<file path="src/rtl/shotclock_display_if.sv">
// Display-side bus of the shot clock: countdown digits and scan strobe in,
// multiplexed active-low seven-segment drive out.
interface shotclock_display_if;
  logic       scan_en;
  logic [3:0] s1;
  logic [3:0] s0;
  logic       zero;
  logic [3:0] an;
  logic [6:0] seg;
  logic       dp;

  modport master (
    output scan_en, s1, s0, zero,
    input  an, seg, dp
  );

  modport slave (
    input  scan_en, s1, s0, zero,
    output an, seg, dp
  );
endinterface

</file>
<file path="src/rtl/shotclock_display.sv">
// Four-digit multiplexed seven-segment back-end for the shot clock, with
// per-frame input snapshot, leading-zero blanking and expired-clock flashing.
module shotclock_display #(
  parameter int unsigned FLASH_SCANS = 250
) (
  input  logic                clk,
  input  logic                rst_n,
  shotclock_display_if.slave  disp
);

  localparam int unsigned IDX_W  = 2;
  localparam int unsigned FCNT_W = 10;
  localparam int unsigned DIG_W  = 4;
  localparam int unsigned SEG_W  = 7;

  localparam logic [FCNT_W-1:0] FCNT_LAST = FCNT_W'(FLASH_SCANS - 1);
  localparam logic [SEG_W-1:0]  SEG_OFF   = 7'b1111111;
  localparam logic [DIG_W-1:0]  AN_OFF    = 4'b1111;

  typedef enum logic {
    VISIBLE = 1'b0,
    BLANK   = 1'b1
  } flash_e;

  logic [IDX_W-1:0]  idx_q,       idx_d;
  logic [DIG_W-1:0]  snap_s1_q,   snap_s1_d;
  logic [DIG_W-1:0]  snap_s0_q,   snap_s0_d;
  logic              snap_zero_q, snap_zero_d;
  logic [FCNT_W-1:0] fcnt_q,      fcnt_d;
  flash_e            state_q,     state_d;
  logic [DIG_W-1:0]  an_q,        an_d;
  logic [SEG_W-1:0]  seg_q,       seg_d;

  function automatic logic [SEG_W-1:0] decode(input logic [DIG_W-1:0] v);
    logic [SEG_W-1:0] s;
    s = 7'b0111111;
    case (v)
      4'd0: s = 7'b1000000;
      4'd1: s = 7'b1111001;
      4'd2: s = 7'b0100100;
      4'd3: s = 7'b0110000;
      4'd4: s = 7'b0011001;
      4'd5: s = 7'b0010010;
      4'd6: s = 7'b0000010;
      4'd7: s = 7'b1111000;
      4'd8: s = 7'b0000000;
      4'd9: s = 7'b0010000;
      default: s = 7'b0111111;
    endcase
    return s;
  endfunction

  // State register
  always_ff @(posedge clk) begin
    if (!rst_n) begin
      idx_q       <= 2'd3;
      snap_s1_q   <= '0;
      snap_s0_q   <= '0;
      snap_zero_q <= 1'b0;
      fcnt_q      <= '0;
      state_q     <= VISIBLE;
      an_q        <= AN_OFF;
      seg_q       <= SEG_OFF;
    end else begin
      idx_q       <= idx_d;
      snap_s1_q   <= snap_s1_d;
      snap_s0_q   <= snap_s0_d;
      snap_zero_q <= snap_zero_d;
      fcnt_q      <= fcnt_d;
      state_q     <= state_d;
      an_q        <= an_d;
      seg_q       <= seg_d;
    end
  end

  // Next state: slot advance, frame-wrap snapshot, flash timing
  always_comb begin
    idx_d       = idx_q;
    snap_s1_d   = snap_s1_q;
    snap_s0_d   = snap_s0_q;
    snap_zero_d = snap_zero_q;
    fcnt_d      = fcnt_q;
    state_d     = state_q;
    if (disp.scan_en) begin
      idx_d = idx_q + 2'd1;
      if (idx_q == 2'd3) begin
        snap_s1_d   = disp.s1;
        snap_s0_d   = disp.s0;
        snap_zero_d = disp.zero;
      end
      // The strobe that first sees expiry is flash count 0 of a visible phase
      if (!snap_zero_d || !snap_zero_q) begin
        state_d = VISIBLE;
        fcnt_d  = '0;
      end else if (fcnt_q == FCNT_LAST) begin
        fcnt_d  = '0;
        state_d = (state_q == VISIBLE) ? BLANK : VISIBLE;
      end else begin
        fcnt_d = fcnt_q + 10'd1;
      end
    end
  end

  // Output decode for the slot being entered, using post-update state
  always_comb begin
    an_d  = an_q;
    seg_d = seg_q;
    if (disp.scan_en) begin
      an_d  = AN_OFF;
      seg_d = SEG_OFF;
      if (state_d == VISIBLE) begin
        case (idx_d)
          2'd0: begin
            an_d  = 4'b1110;
            seg_d = decode(snap_s0_d);
          end
          2'd1: begin
            if (snap_s1_d != 4'd0 || snap_zero_d) begin
              an_d  = 4'b1101;
              seg_d = decode(snap_s1_d);
            end
          end
          default: ;
        endcase
      end
    end
  end

  assign disp.an  = an_q;
  assign disp.seg = seg_q;
  assign disp.dp  = 1'b1;

endmodule

</file>
<file path="src/flat_wrapper.sv">
// flat-port wrapper written by rule: the top's interface ports become plain ports
module shotclock_display_flat 
#(
  parameter int unsigned FLASH_SCANS = 250
)
  (clk, rst_n, disp_scan_en, disp_s1, disp_s0, disp_zero, disp_an, disp_seg, disp_dp);
  shotclock_display_if disp_i ();
  input  logic clk;
  input  logic rst_n;
  input wire logic [$bits(disp_i.scan_en)-1:0] disp_scan_en;
  input wire logic [$bits(disp_i.s1)-1:0] disp_s1;
  input wire logic [$bits(disp_i.s0)-1:0] disp_s0;
  input wire logic [$bits(disp_i.zero)-1:0] disp_zero;
  output wire logic [$bits(disp_i.an)-1:0] disp_an;
  output wire logic [$bits(disp_i.seg)-1:0] disp_seg;
  output wire logic [$bits(disp_i.dp)-1:0] disp_dp;
  assign disp_i.scan_en = disp_scan_en;
  assign disp_i.s1 = disp_s1;
  assign disp_i.s0 = disp_s0;
  assign disp_i.zero = disp_zero;
  assign disp_an = disp_i.an;
  assign disp_seg = disp_i.seg;
  assign disp_dp = disp_i.dp;
  shotclock_display #(.FLASH_SCANS(FLASH_SCANS)) u_core (.clk(clk), .rst_n(rst_n), .disp(disp_i));
endmodule
</file>
<file path="config.mk">
export PLATFORM = asap7
export DESIGN_NAME = shotclock_display_flat
export DESIGN_NICKNAME = d
export VERILOG_FILES = /design/src/rtl/shotclock_display_if.sv /design/src/rtl/shotclock_display.sv /design/src/flat_wrapper.sv
export SDC_FILE = /design/constraint.sdc
export NUM_CORES = 1
export LEC_CHECK = 0
export ABC_AREA = 1
export BUFFER_PORTS_ARGS = -buffer_cell BUFx2_ASAP7_75t_R
export CELL_PAD_IN_SITES_DETAIL_PLACEMENT = 1
export CELL_PAD_IN_SITES_GLOBAL_PLACEMENT = 2
export CORE_ASPECT_RATIO = 0.5
export CORE_MARGIN = 2
export CORE_UTILIZATION = 38
export CORNER = TC
export CTS_CLUSTER_SIZE = 8
export DETAILED_ROUTE_END_ITERATION = 16
export HOLD_SLACK_MARGIN = 5.0
export PLACE_DENSITY_LB_ADDON = 0.1
export SLEW_MARGIN = 20
export SYNTH_ARGS = -nofsm -noshare
export SYNTH_HDL_FRONTEND = slang
export SYNTH_SLANG_ARGS = --single-unit
</file>
<file path="constraint.sdc">
# times in ps, capacitances in fF
create_clock -name clk -period 446 [get_ports clk]
set_clock_uncertainty 20 [all_clocks]
set_input_delay 22.3 -clock clk [delete_from_list [all_inputs] [get_ports clk]]
set_output_delay 22.3 -clock clk [all_outputs]
set_load 10 [all_outputs]
</file>
=== After elaboration in Yosys (flattened, before gate mapping) ===
Memories as Yosys holds them, arrays and structs flattened.
Cells that the tools add are included.

* Bits in registers: 33
* Memory bits (read-only): 224
* Bits of input ports: 12
* Memories kept: 2

* Add/sub/neg operators: 2
* Eq/ne operators: 3
* Muxes and demuxes: 20
* Reduce and logical (&&, ||, !) cells: 6

{| class="wikitable"
|+ Memories
! memory !! words !! width !! read ports !! clocked after Yosys merged registers in !! write ports !! line !! RTL
|-
| (no name shown) || 16 || 7 || 1 || 0 || 0 || shotclock_display.sv:37 || <nowiki>case (v)</nowiki>
|-
| (no name shown) || 16 || 7 || 1 || 0 || 0 || shotclock_display.sv:37 ||
|}

{| class="wikitable"
|+ Operators with widths
! cell !! count
|-
| $mux 10 || 2
|-
| $mux 4 || 5
|-
| $mux 7 || 2
|-
| $pmux 7 s2 || 1
|-
| $add 10x1->10 const B || 1
|-
| $eq 10x8->1 const B || 1
|-
| $pmux 4 s2 || 1
|-
| $mux 1 || 7
|-
| $mux 2 || 2
|-
| $reduce_bool 4->1 || 1
|-
| $add 2x1->2 const B || 1
|-
| $eq 2x1->1 const B || 1
|-
| $eq 2x2->1 const B || 1
|-
| $logic_not 1->1 || 2
|-
| $logic_not 2->1 || 1
|-
| $logic_or 1x1->1 || 2
|}

=== Logic depth before layout (Yosys ltp) ===
Gate-level depths: netlist of the first run.

* Word-level depth: 8
* Gate-level depth with buffers: 13

=== Worst setup path before layout of the first run ===
Ideal clock, no wire load.

* Path kind: reg2reg
* Start: register u_core.idx_q[0]
* End: register u_core.seg_q[2], in the netlist u_core.disp.seg[2]
* Setup time: 21.6 ps
* Data arrival time: 282.9 ps
* Path slack: 121.5 ps
* Cell stages (with the launch flop): 11
* Buffers on the path: 0
* Period minus slack after synthesis: 324.5 ps
* Cells stage by stage: DFFHQNx1 > INVx1 > NAND2x2 > NAND2x1 > AO21x1 > AND2x2 > INVx1 > AOI21x1 > NAND2x1 > AOI21x1 > OAI21x1

* Longest elaborated chain between the ends: 8

{| class="wikitable"
|+ Ends and longest elaborated chain
! what !! line !! RTL
|-
| start, declared || shotclock_display.sv:25 || <nowiki>logic [IDX_W-1:0] idx_q, idx_d;</nowiki>
|-
| start signal, assigned || shotclock_display.sv:65 || <nowiki>idx_q <= idx_d;</nowiki>
|-
| parallel branches: the longest is 7 deep, another holds $mem_v2 16x7 || -- ||
|-
| $mux 7 * || shotclock_display.sv:111 || <nowiki>if (state_d == VISIBLE) begin</nowiki>
|-
| end signal, assigned || shotclock_display.sv:72 || <nowiki>seg_q <= seg_d;</nowiki>
|-
| end, declared || shotclock_display.sv:32 || <nowiki>logic [SEG_W-1:0] seg_q, seg_d;</nowiki>
|}

Mark *: on every way between the ends. The select of a mux whose other input is x is not followed.
A chain may end at the register's enable or synchronous reset.

=== Final worst setup path of the first run ===
* Start: register u_core.idx_q[0]
* End: register u_core.seg_q[5], in the netlist u_core.disp.seg[5]

Same word-level chain as after synthesis.

==> results of run 1 <==
-- cell usage in the layout (no fill, tap or decap), drive strengths merged --
| cell type | netlist | routed |
|---|---|---|
| DFFHQN | 31 | 31 |
| NAND2 | 43 | 43 |
| AOI21 | 15 | 15 |
| AND2 | 12 | 12 |
| XNOR2 | 1 | 1 |
| OR3 | 2 | 2 |
| OAI21 | 27 | 27 |
| BUF | 12 | 43 |
| TIEHI | 1 | 3 |
| NOR2 | 26 | 26 |
| AND3 | 11 | 11 |
| OA21 | 10 | 10 |
| XOR2 | 1 | 1 |
| AO21 | 10 | 10 |
| OR4 | 3 | 3 |
| NAND3 | 18 | 18 |
| NOR3 | 1 | 1 |
| INV | 45 | 46 |
-- what timing repair did --
item                      4_1_cts  5_1_grt
setup buffers                   0        0
hold endpoints to repair       19        0
hold buffers                   12        0
-- worst max path at each step --
stage / cells after the start / end / slack, ps
floorplan: 10 / u_core.disp.seg[2]$_SDFFE_PN1P_ / 122
global placement: 9 / u_core.disp.seg[1]$_SDFFE_PN1P_ / 99
CTS: 9 / u_core.disp.seg[5]$_SDFFE_PN1P_ / 97
detailed placement: 9 / u_core.disp.seg[1]$_SDFFE_PN1P_ / 95
finish: 9 / u_core.disp.seg[5]$_SDFFE_PN1P_ / 98
global route: 10 / u_core.disp.seg[0]$_SDFFE_PN1P_ / 86
-- layer usage --
layer	vias up	track usage, %
M2	1187	9.714
M3	60	8.623
M4	22	1.895
M6	0	0
M1	911	-
M5	0	1.235
M7	-	0
-- through the flow --
stage / util [%] / power (W) / cell area (sq um)
after global placement: 42.16 / 0.0001771 / 33.50
after floorplan: - / 0.0001688 / 31.54
final: 44.40 / 0.0002419 / 35.28
after global routing: 44.40 / 0.0002505 / 35.28
after detailed placement: 42.16 / 0.0001777 / 33.50
after CTS: 44.40 / 0.0002440 / 35.28
-- power groups by stage --
| stage | Combinational [W] | Clock [W] | Sequential [W] |
|---|---|---|---|
| 3_5_place_dp | 0.0000830 | 0 | 0.0000947 |
| 4_1_cts | 0.0000850 | 0.0000676 | 0.0000914 |
| 2_1_floorplan | 0.0000746 | 0 | 0.0000942 |
| 3_3_place_gp | 0.0000825 | 0 | 0.0000946 |
| 5_1_grt | 0.0000885 | 0.0000704 | 0.0000916 |
| 6_report | 0.0000842 | 0.0000664 | 0.0000914 |
-- logic make-up (layout without fill, tap and decap cells) --
family                 after synthesis  count (layout)  share of synthesized area [%]
XOR/XNOR                             2               2                          1.020
flip-flops                          31              31                          28.74
buffers and inverters               57              89                          10.01
AND/OR/NAND/NOR                    116             116                          38.48
other                                1               3                         0.1391
AO/OA/AOI/OAI                       62              62                          21.60
-- registers in the layout, summed over array words and instances (netlist names) --
signal,cells
u_core.fcnt_q,10
u_core.disp.seg,7
u_core.snap_s0_q,4
u_core.snap_s1_q,4
u_core.disp.an,2
u_core.idx_q,2
u_core.snap_zero_q,1
u_core.state_q,1
-- worst register-to-register path: stages (launching register included) --
cell      delay [ps]
DFFHQNx1          74
NOR2x2            23
BUFx3             40
NAND3x1           21
NAND2x2           30
NOR2x1            24
AO21x1            45
NAND3x1           31
AOI21x1           14
OAI21x1           14
-- area by class of cell --
type	count	area share (%)
clock buffer	7	2.355
clock inverter	1	0.2066
inverter	45	5.579
multi-input combinational	180	54.46
sequential	31	25.62
tap	46	3.802
tie	3	0.3719
timing repair buffer	36	7.603
==> results.md, run 1 <==
* Critical Path Source: u_core.idx_q[0]$_SDFF_PN1_
* Slowest stage cell, crit path: DFFHQNx1
* Final critical path time including I/O delays and setup at 347.6 ps
* Worst hold-check slack at 6.871 ps
* Post-Syn Area at 31.45 sq um
* Fill cell total of the finished layout at 562
* Global placer's final weighted congestion at 0.5356
* Register area share after synthesis at 28.74%
* Uppermost layer routed: M5
* Leakage at 27.46 nW
* Wire length on M2 at 275 microns
* Total vias in the final route at around 2200
* Final ANT Viol Nets at 0
* Clock Latency Late Sink at roughly 56 ps
* Diodes inserted at 0
* Endpoint of the worst register-to-register path: u_core.disp.seg[5]$_SDFFE_PN1P_
* Accumulated negative setup slack at 0 ps
* Most frequently used cell type in the post-synthesis netlist: INVx1
* Largest fanout of any net on the critical path at 11
* Area taken by flip-flops and latches at 9.040 sq um
* Number of pins with negative max-slew slack in the final report at 0
* Width of the die at ~17 microns
* Clk network pwr share at 27.4%
* Max frequency at 2877 MHz
* Max_cap viols at 0
* Combinational power share at 34.8%
* Number of H-tree levels at 2
* Gate Count Post-Synth at 269
* Pin count of the biggest net entering global routing at 22
* Internal at 0.0001503 W
* Worst Path Class, Setup: flip-flop to flip-flop
* Routed wire length at 614 microns
* Iter 0 DRT Violations at 40
* Class of the worst hold path: input port to flip-flop
* Maximum number of buffers from clock root to sink at 2
* Cell count after placement at 329
* Register-to-register setup slack at 98 ps
* TritonCTS clock tree: done
* Cell seen most often among critical-path stages: NAND3x1
* Std cell rows at 23
* Startpoint of the tightest hold check path: disp_s1[3]
* Switching part of the total at between 30% and 40%
* Bufs and invs on worst path at 1
* Flip-flop cell with the highest count after synthesis: DFFHQNx1
* Period utilisation layout at 77.95%
* Share of cells above drive strength 1 at 25.41%
* Async SR Flop Fraction at 0%
* Synth warn at 1
* Flops & latches, synth at 31
* Type of destination of the critical path: flip-flop
* Headroom to the max-slew limit at a little over two thirds
* Worst Hold Depth at 4
* Post-DP HPWL at 488 microns
* Grt total ovfl at 0
* Multi-input combinational cell area at 19.22 sq um
* Critical path cell sequence: NOR2x2 > BUFx3 > NAND3x1 > NAND2x2 > NOR2x1 > AO21x1 > NAND3x1 > AOI21x1 > OAI21x1
* DIE AREA at 176.0 sq um
* Clock buffers created by TritonCTS at 5
* Status: finished clean
* Count of cells along the worst register-to-register path at 9
* Total DRC errors in the routed layout at 0
* Crit path setup slack, layout at 98.36 ps
* Power dissipated by switching net loads at about 0.000092 W
* Routed wl M3 at 285 microns
* Main area contributors after synthesis: DFFHQNx1, NAND2x1, OAI21x1
* Synth unique cells at 22
* Worst R2R Start: u_core.idx_q[0]$_SDFF_PN1_
* Clock root cell: BUFx4
* Worst slack at placement at 95.21 ps
* Part of the power in registers at between 30% and 40%
* WP data arrival at 370 ps
* Clock-pin transition on the worst setup and hold timing paths at 21 ps
* Slew at the pin closest to its max-slew limit at 97.03 ps
* Number of buffers added on ports at 20
* Maximum VDD drop at 2.052 mV
* Clock Sinks at 31
* Y dimension of the die at 10.43 microns
* Via count of the first global-routing pass at between 2000 and 2500
* CTS resizes at 0
* Setup violation total in the final timing report at 0
* Total I/O pin count at 24
* Hold worst-path end: u_core.snap_s1_q[3]$_SDFF_PN0_
* Effective utilization at floorplan at 39.57%
* Routed len/inst at between 1.5 and 2 microns
* Core Footprint at 79.48 sq um
* Delay-heaviest family, CP: simple AND/OR/NAND/NOR gates
* Detail Route M4 WL at 31 microns
* Commonest cells in the synthesized netlist: INVx1, NAND2x1, DFFHQNx1
* Final instance count without filler cells at 349
* Routed vias/inst at 6.246
* Overall fraction of global-route tracks in use at 4.429%
* Global-route wire length before repair at 1.018 mm
* P per Cell Area at 6856 nW/um^2
* Startpoint type of the worst setup path: flip-flop
* Area growth from synthesis to layout at 12.19%
* Largest stage delay on the critical path at 74 ps
* Length of the first detailed-routing pass in iterations at 3
* RSZ-0062 raised after global routing: false
* Net count reported at finish at roughly 310
* Hold Violations, Final at 0
* Post-Synthesis Mean Instance Area at 0.1169 sq um
* Req. time, crit path at 468 ps
* Post-synthesis cell type with the largest combined area: DFFHQNx1
* Yosys top cell area share at 28.74%
(Power assumes the default switching activity.)
==> run 2: changes to the inputs <==
- CORE_UTILIZATION: 38 -> 34
- clock period: 446 -> 280 ps (I/O delays scaled with it)
==> run 2 against run 1 <==
  * The flow now finishes with violations (negative setup slack)
  * Register-to-register slack got worse by 140 ps
  * Sequential share of layout area decreased by 3.7 points
  * Combinational power increased by 100%
  * Wire length increased by 11%
  * Flip-flop and latch count unchanged
  * Hold slack improved by 0.091 ps
  * Die area increased by 8.0%
  * Via count increased by 10%
  * Critical path depth increased by 1
==> results.md, run 2 (synthesized netlist as in run 1, its figures left out) <==
* Bufs and invs on worst path at 3 (+2)
* Cell count after placement at 383 (+16%)
* DIE AREA at 190.1 sq um (+8.0%)
* Clock root cell: BUFx4
* Status: finished, violations left
* Critical path cell sequence: INVx1 > NAND2x2 > BUFx3 > OAI21x1 > NAND2x2 > NOR3x1 > AOI21x1 > INVx1 > OAI21x1 > NAND3x1
* Area growth from synthesis to layout at 31.29%
* Total I/O pin count at 24 (unchanged)
* Area taken by flip-flops and latches at 9.040 sq um (unchanged)
* Headroom to the max-slew limit at 77.00% (+7.3 points)
* Via count of the first global-routing pass at 2394 (+9.2%)
* Delay-heaviest family, CP: simple AND/OR/NAND/NOR gates
* Final core utilization at 47.20% (+2.8 points)
* Core Footprint at 87.48 sq um (+10%)
* Final ANT Viol Nets at 0 (unchanged)
* Pin count of the biggest net entering global routing at 13 (-41%)
* Path length in cells of the critical path at 10 (+1)
* Final instance count without filler cells at 409 (+17%)
* Leakage at 36.80 nW (+34%)
* Startpoint type of the worst setup path: flip-flop
* Clock Latency Late Sink at 55 ps (about the same)
* Clock Sinks at 31 (unchanged)
* Number of H-tree levels at 2 (unchanged)
* Number of pins with negative max-slew slack in the final report at 0 (unchanged)
* Post-DP HPWL at 553.9 microns (+14%)
* Critical Path Source: u_core.idx_q[0]$_SDFF_PN1_
* M2 usage at 10.15% (+0.44 points)
* Y dimension of the die at 10.80 microns (+3.5%)
* Multi-input combinational cell area at 19.80 sq um (+3.0%)
* Fill cell total of the finished layout at 630 (+12%)
* Worst Path Class, Setup: flip-flop to flip-flop
* Number of flip-flops under the largest register name at 10 (unchanged)
* Length of the first detailed-routing pass in iterations at 2 (-1)
* Std cell rows at 24 (+4.3%)
* Commonest cells after routing, fill and taps aside: BUFx3, INVx1, NAND2x1
* Max frequency at 3148 MHz (+9.5%)
* Crit path setup slack, layout at -37.61 ps (-136.0 ps)
* Effective utilization at floorplan at 35.95% (-3.6 points)
* Max_cap viols at 0 (unchanged)
* Clock buffers created by TritonCTS at 5 (unchanged)
* Worst Hold Depth at 5 (+1)
* GR Util M3 at 9.216% (+0.59 points)
* Count of cells along the worst register-to-register path at 10 (+1)
* Most common library cell in the layout ignoring fill and taps: BUFx3
* Overall fraction of global-route tracks in use at 4.613% (+0.18 points)
* Register name with the most flops: u_core.fcnt_q
* Period utilisation layout at 113.4% (+35 points)
* Largest fanout of any net on the critical path at 6 (-5)
* Global placer's final weighted congestion at 0.5405 (+0.91%)
* Iter 0 DRT Violations at 46 (+15%)
* Final critical path time including I/O delays and setup at 317.6 ps (-30.02 ps)
* Layer carrying the most global-route usage: M2
* Number of buffers added on ports at 20 (unchanged)
* Class of the worst hold path: input port to flip-flop
* Req. time, crit path at 311 ps (-157 ps)
* Diodes inserted at 0 (unchanged)
* P per Cell Area at 10140 nW/um^2 (+48%)
* Global-route wire length before repair at 1.104 mm (+8.4%)
* Net count reported at finish at 372 (+18%)
* Worst R2R Start: u_core.idx_q[0]$_SDFF_PN1_
* Routed vias/inst at 5.888 (-5.7%)
* Clock-pin transition on the worst setup and hold timing paths at 21 ps (about the same)
* Violated checks: negative setup slack
* Maximum number of buffers from clock root to sink at 2 (unchanged)
* Slew at the pin closest to its max-slew limit at 73.61 ps (-23.42 ps)
* Setup violation total in the final timing report at 10 (+10)
* Largest stage delay on the critical path at 71 ps (-4 ps)
* Hold Violations, Final at 0 (unchanged)
* Type of destination of the critical path: flip-flop
* Startpoint of the tightest hold check path: disp_s0[1]
* WP data arrival at 348 ps (-21 ps)
* Total vias in the final route at 2408 (+10%)
* TritonCTS clock tree: done
* Routed len/inst at 1.667 microns (-5.2%)
* Routing usage on M4 at 1.743% (-0.15 points)
* Slowest stage cell, crit path: DFFHQNx1
* RSZ-0062 raised after global routing: true
* Share of cells above drive strength 1 at 39.06% (+14 points)
* Routed wire length at 682 microns (+11%)
* Grt total ovfl at 0 (unchanged)
* Width of the die at 17.60 microns (+4.4%)
* Total DRC errors in the routed layout at 0 (unchanged)
* Maximum VDD drop at 2.387 mV (+16%)
==> run 2: cell types whose count changed in the layout (fill, tap and decap cells not counted), sizes merged <==
cell | previous run | this run
BUF | 43 | 102
INV | 46 | 45
==> run 2: worst reg2reg max path: stages, from the launching register on <==
cell,delay (ps)
DFFHQNx1,71
INVx1,23
NAND2x2,24
BUFx3,24
OAI21x1,15
NAND2x2,25
NOR3x1,21
AOI21x1,42
INVx1,21
OAI21x1,19
NAND3x1,10
==> run 2: routing by layer <==
metal | routed length (microns) | vias up
M1 | - | 1025
M2 | 300 | 1311
M3 | 324 | 54
M4 | 38 | 18
M5 | 18 | 0
M6 | 0 | 0
M7 | 0 | -
==> run 2: power breakdown <==
group	internal, W	switching, W
combinational	0.0000723	0.0000985
sequential	0.000140	0.00000518
clock	0.0000541	0.0000482
total	0.000267	0.000152
==> run 2: cell type report <==
| cell class | instances | area share, % |
|---|---|---|
| clock buffer | 8 | 2.083 |
| inverter | 45 | 4.767 |
| multi-input combinational | 180 | 47.95 |
| sequential | 31 | 21.89 |
| tap | 48 | 3.390 |
| tie | 3 | 0.3178 |
| timing repair buffer | 94 | 19.60 |
==> run 2: path summary, 6_finish.rpt <==
path                                    endpoint  slack, ps
setup / recovery  u_core.disp.an[1]$_SDFFE_PN1P_        -38
hold / removal    u_core.snap_s0_q[1]$_SDFF_PN0_          7
setup reg to reg  u_core.disp.an[1]$_SDFFE_PN1P_        -38
hold reg to reg    u_core.fcnt_q[3]$_SDFFE_PN0P_         47
==> run 2: what timing repair did <==
action	CTS	global route
pin swaps	2	11
gates cloned	0	0
endpoints found under the setup margin	11	18
setup buffers	3	8
endpoints found under the hold margin	20	0
hold buffers	9	0
resized for setup	1	0
==> run 2: stage by stage <==
stage          worst slack, ps  setup TNS (ps)  total power [W]  cell area (sq um)  hold WS (ps)
2_1_floorplan           -31.15          -282.1        0.0002714              32.11         7.331
3_3_place_gp            -40.16          -316.3        0.0003125              38.91         46.01
3_5_place_dp            -42.69          -357.8        0.0003139              38.91         45.12
4_1_cts                 -37.36          -300.2        0.0004178              40.77         6.243
5_1_grt                 -49.72          -425.0        0.0004343              41.29         6.524
6_report                -37.61          -292.0        0.0004185              41.29         6.962
==> run 3: changes to the inputs <==
--- a/config.mk
+++ b/config.mk
@@ -22,2 +22,3 @@
 export SYNTH_HDL_FRONTEND = slang
 export SYNTH_SLANG_ARGS = --single-unit
+export TNS_END_PERCENT = 100
==> constraint.sdc (replaced) <==
# times in ps, capacitances in fF
create_clock -name clk -period 280 [get_ports clk]
set_clock_uncertainty 20 [all_clocks]
set_input_delay 56 -clock clk [delete_from_list [all_inputs] [get_ports clk]]
set_output_delay 56 -clock clk [all_outputs]
set_load 10 [all_outputs]
==> run 3 against run 2 <==
  * The run still ends with negative setup slack unresolved
  * Total power grew 1.4%
  * Worst setup slack gained 9.1 ps
  * Largest power group unchanged
  * Combinational power grew 5%
==> results.md, run 3 (synthesized netlist as in run 1, its figures left out) <==
* Final critical path time including I/O delays and setup at 308.5 ps (-9.104 ps)
* Max frequency at 3241 MHz (+3.0%)
* Req. time, crit path at 302 ps (-8 ps)
* Total I/O pin count at 24 (unchanged)
* Slew at the pin closest to its max-slew limit at 74.89 ps (+1.272 ps)
* Max_cap viols at 0 (unchanged)
* Net count reported at finish at 371 (-0.27%)
* Largest stage delay on the critical path at 70 ps (about the same)
* Routed wire length at 689 microns (+1.0%)
* Std cell rows at 24 (unchanged)
* Routed vias/inst at 5.831 (-0.96%)
* Global placer's final weighted congestion at 0.5293 (-2.1%)
* Routing usage on M4 at 1.889% (+0.15 points)
* Largest fanout of any net on the critical path at 6 (unchanged)
* Commonest cells after routing, fill and taps aside: BUFx3, INVx1, NAND2x1
* Core Footprint at 87.48 sq um (unchanged)
* Total vias in the final route at 2379 (-1.2%)
* Startpoint type of the worst setup path: flip-flop
* Pin count of the biggest net entering global routing at 13 (unchanged)
* Diodes inserted at 0 (unchanged)
* Maximum number of buffers from clock root to sink at 2 (unchanged)
* Post-DP HPWL at 548.7 microns (-0.94%)
* Effective utilization at floorplan at 35.95% (unchanged)
* Period utilisation layout at 110.2% (-3.3 points)
* Width of the die at 17.60 microns (unchanged)
* Overall fraction of global-route tracks in use at 4.783% (+0.17 points)
* Crit path setup slack, layout at -28.51 ps (+9.104 ps)
* P per Cell Area at 10070 nW/um^2 (-0.68%)
* Type of destination of the critical path: flip-flop
* Iter 0 DRT Violations at 9 (-80%)
* Final ANT Viol Nets at 0 (unchanged)
* Maximum VDD drop at 2.831 mV (+19%)
* Number of pins with negative max-slew slack in the final report at 0 (unchanged)
* Number of buffers added on ports at 20 (unchanged)
* RSZ-0062 raised after global routing: true
* Length of the first detailed-routing pass in iterations at 4 (+2)
* Grt total ovfl at 0 (unchanged)
* Violated checks: negative setup slack
* Clock Sinks at 31 (unchanged)
* Clock root cell: BUFx4
* Worst Path Class, Setup: flip-flop to flip-flop
* Y dimension of the die at 10.80 microns (unchanged)
* GR Util M3 at 9.349% (+0.13 points)
* Clock Latency Late Sink at 55 ps (about the same)
* Routed len/inst at 1.689 microns (+1.3%)
* Register name with the most flops: u_core.fcnt_q
* Clock buffers created by TritonCTS at 5 (unchanged)
* Layer carrying the most global-route usage: M2
* Hold Violations, Final at 0 (unchanged)
* Via count of the first global-routing pass at 2357 (-1.5%)
* Worst slack at placement at -45.54 ps (-2.849 ps)
* Most common library cell in the layout ignoring fill and taps: BUFx3
* Total DRC errors in the routed layout at 0 (unchanged)
* WP data arrival at 331 ps (-17 ps)
* Leakage at 38.89 nW (+5.7%)
* M2 usage at 10.42% (+0.27 points)
* TritonCTS clock tree: done
* Worst hold-check slack at 22.27 ps (+15.31 ps)
* Class of the worst hold path: input port to flip-flop
* Number of H-tree levels at 2 (unchanged)
* Setup violation total in the final timing report at 15 (+5)
* Area growth from synthesis to layout at 34.03%
* DIE AREA at 190.1 sq um (unchanged)
* Status: finished, violations left
* Headroom to the max-slew limit at 76.60% (-0.40 points)
* Slowest stage cell, crit path: DFFHQNx1
* Cell seen most often among critical-path stages: OAI21x1
* Share of cells above drive strength 1 at 40.56% (+1.5 points)
* Clock-pin transition on the worst setup and hold timing paths at 20 ps (about the same)
* Number of flip-flops under the largest register name at 10 (unchanged)
* Global-route wire length before repair at 1.133 mm (+2.6%)
* Critical path cell sequence: NOR2x2 > NAND2x2 > INVx1 > BUFx3 > OAI21x1 > OA21x2 > NAND2x1 > NAND3x1 > AOI21x1 > OAI21x1
-- run 3: final cells by class --
cell class,instances,area (sq um)
tap,48,1.400
multi-input combinational,180,20.18
timing repair buffer,93,8.544
fill,618,45.33
inverter,45,1.997
tie,3,0.1312
sequential,31,9.040
clock buffer,8,0.8602
-- run 3: final timing paths --
check,from,end,depth (start not counted),slack (ps)
worst max-delay path,u_core.idx_q[0]$_SDFF_PN1_,u_core.disp.seg[1]$_SDFFE_PN1P_,10,-29
worst min-delay path,rst_n,u_core.disp.an[1]$_SDFFE_PN1P_,3,22
worst max register to register,u_core.idx_q[0]$_SDFF_PN1_,u_core.disp.seg[1]$_SDFFE_PN1P_,10,-29
worst min register to register,u_core.fcnt_q[3]$_SDFFE_PN0P_,u_core.fcnt_q[3]$_SDFFE_PN0P_,2,47
-- run 3: stage by stage --
stage | utilization [%] | setup TNS [ps] | cells | instance area, sq um | total power [W]
floorplan | - | -282.2 | 271 | 32.12 | 0.0002714
global placement | 44.37 | -424.8 | 381 | 38.81 | 0.0003131
detailed placement | 44.37 | -464.9 | 381 | 38.81 | 0.0003144
CTS | 47.43 | -259.8 | 402 | 41.49 | 0.0004261
global route | 48.18 | -422.1 | 408 | 42.15 | 0.0004413
finish | 48.18 | -239.8 | 408 | 42.15 | 0.0004243
-- run 3: per-layer routing --
| metal | vias to the layer above | wire length (microns) |
|---|---|---|
| M1 | 1022 | - |
| M2 | 1276 | 300 |
| M3 | 61 | 325 |
| M4 | 20 | 38 |
| M5 | 0 | 24 |
| M6 | 0 | 0 |
| M7 | - | 0 |
-- run 3: worst max-delay path: cells and delay by family (launching register included) --
kind	cells	cell delay, ps
simple gates	4	86
buf+inv	2	42
flops	1	70
compound gates	4	76
-- run 3: timing repair --
item	in CTS	in global routing
hold endpoints to repair	0	0
setup buffers	13	7
hold buffers	0	0
endpoints found under the setup margin	11	20
resized for setup	11	4
pin swaps	20	11
-- run 3: report_power, final --
part	internal, W	switching, W	total, W
Combinational	0.0000780	0.000101	0.000179
Sequential	0.000140	0.00000504	0.000145
Clock	0.0000541	0.0000459	0.0000999
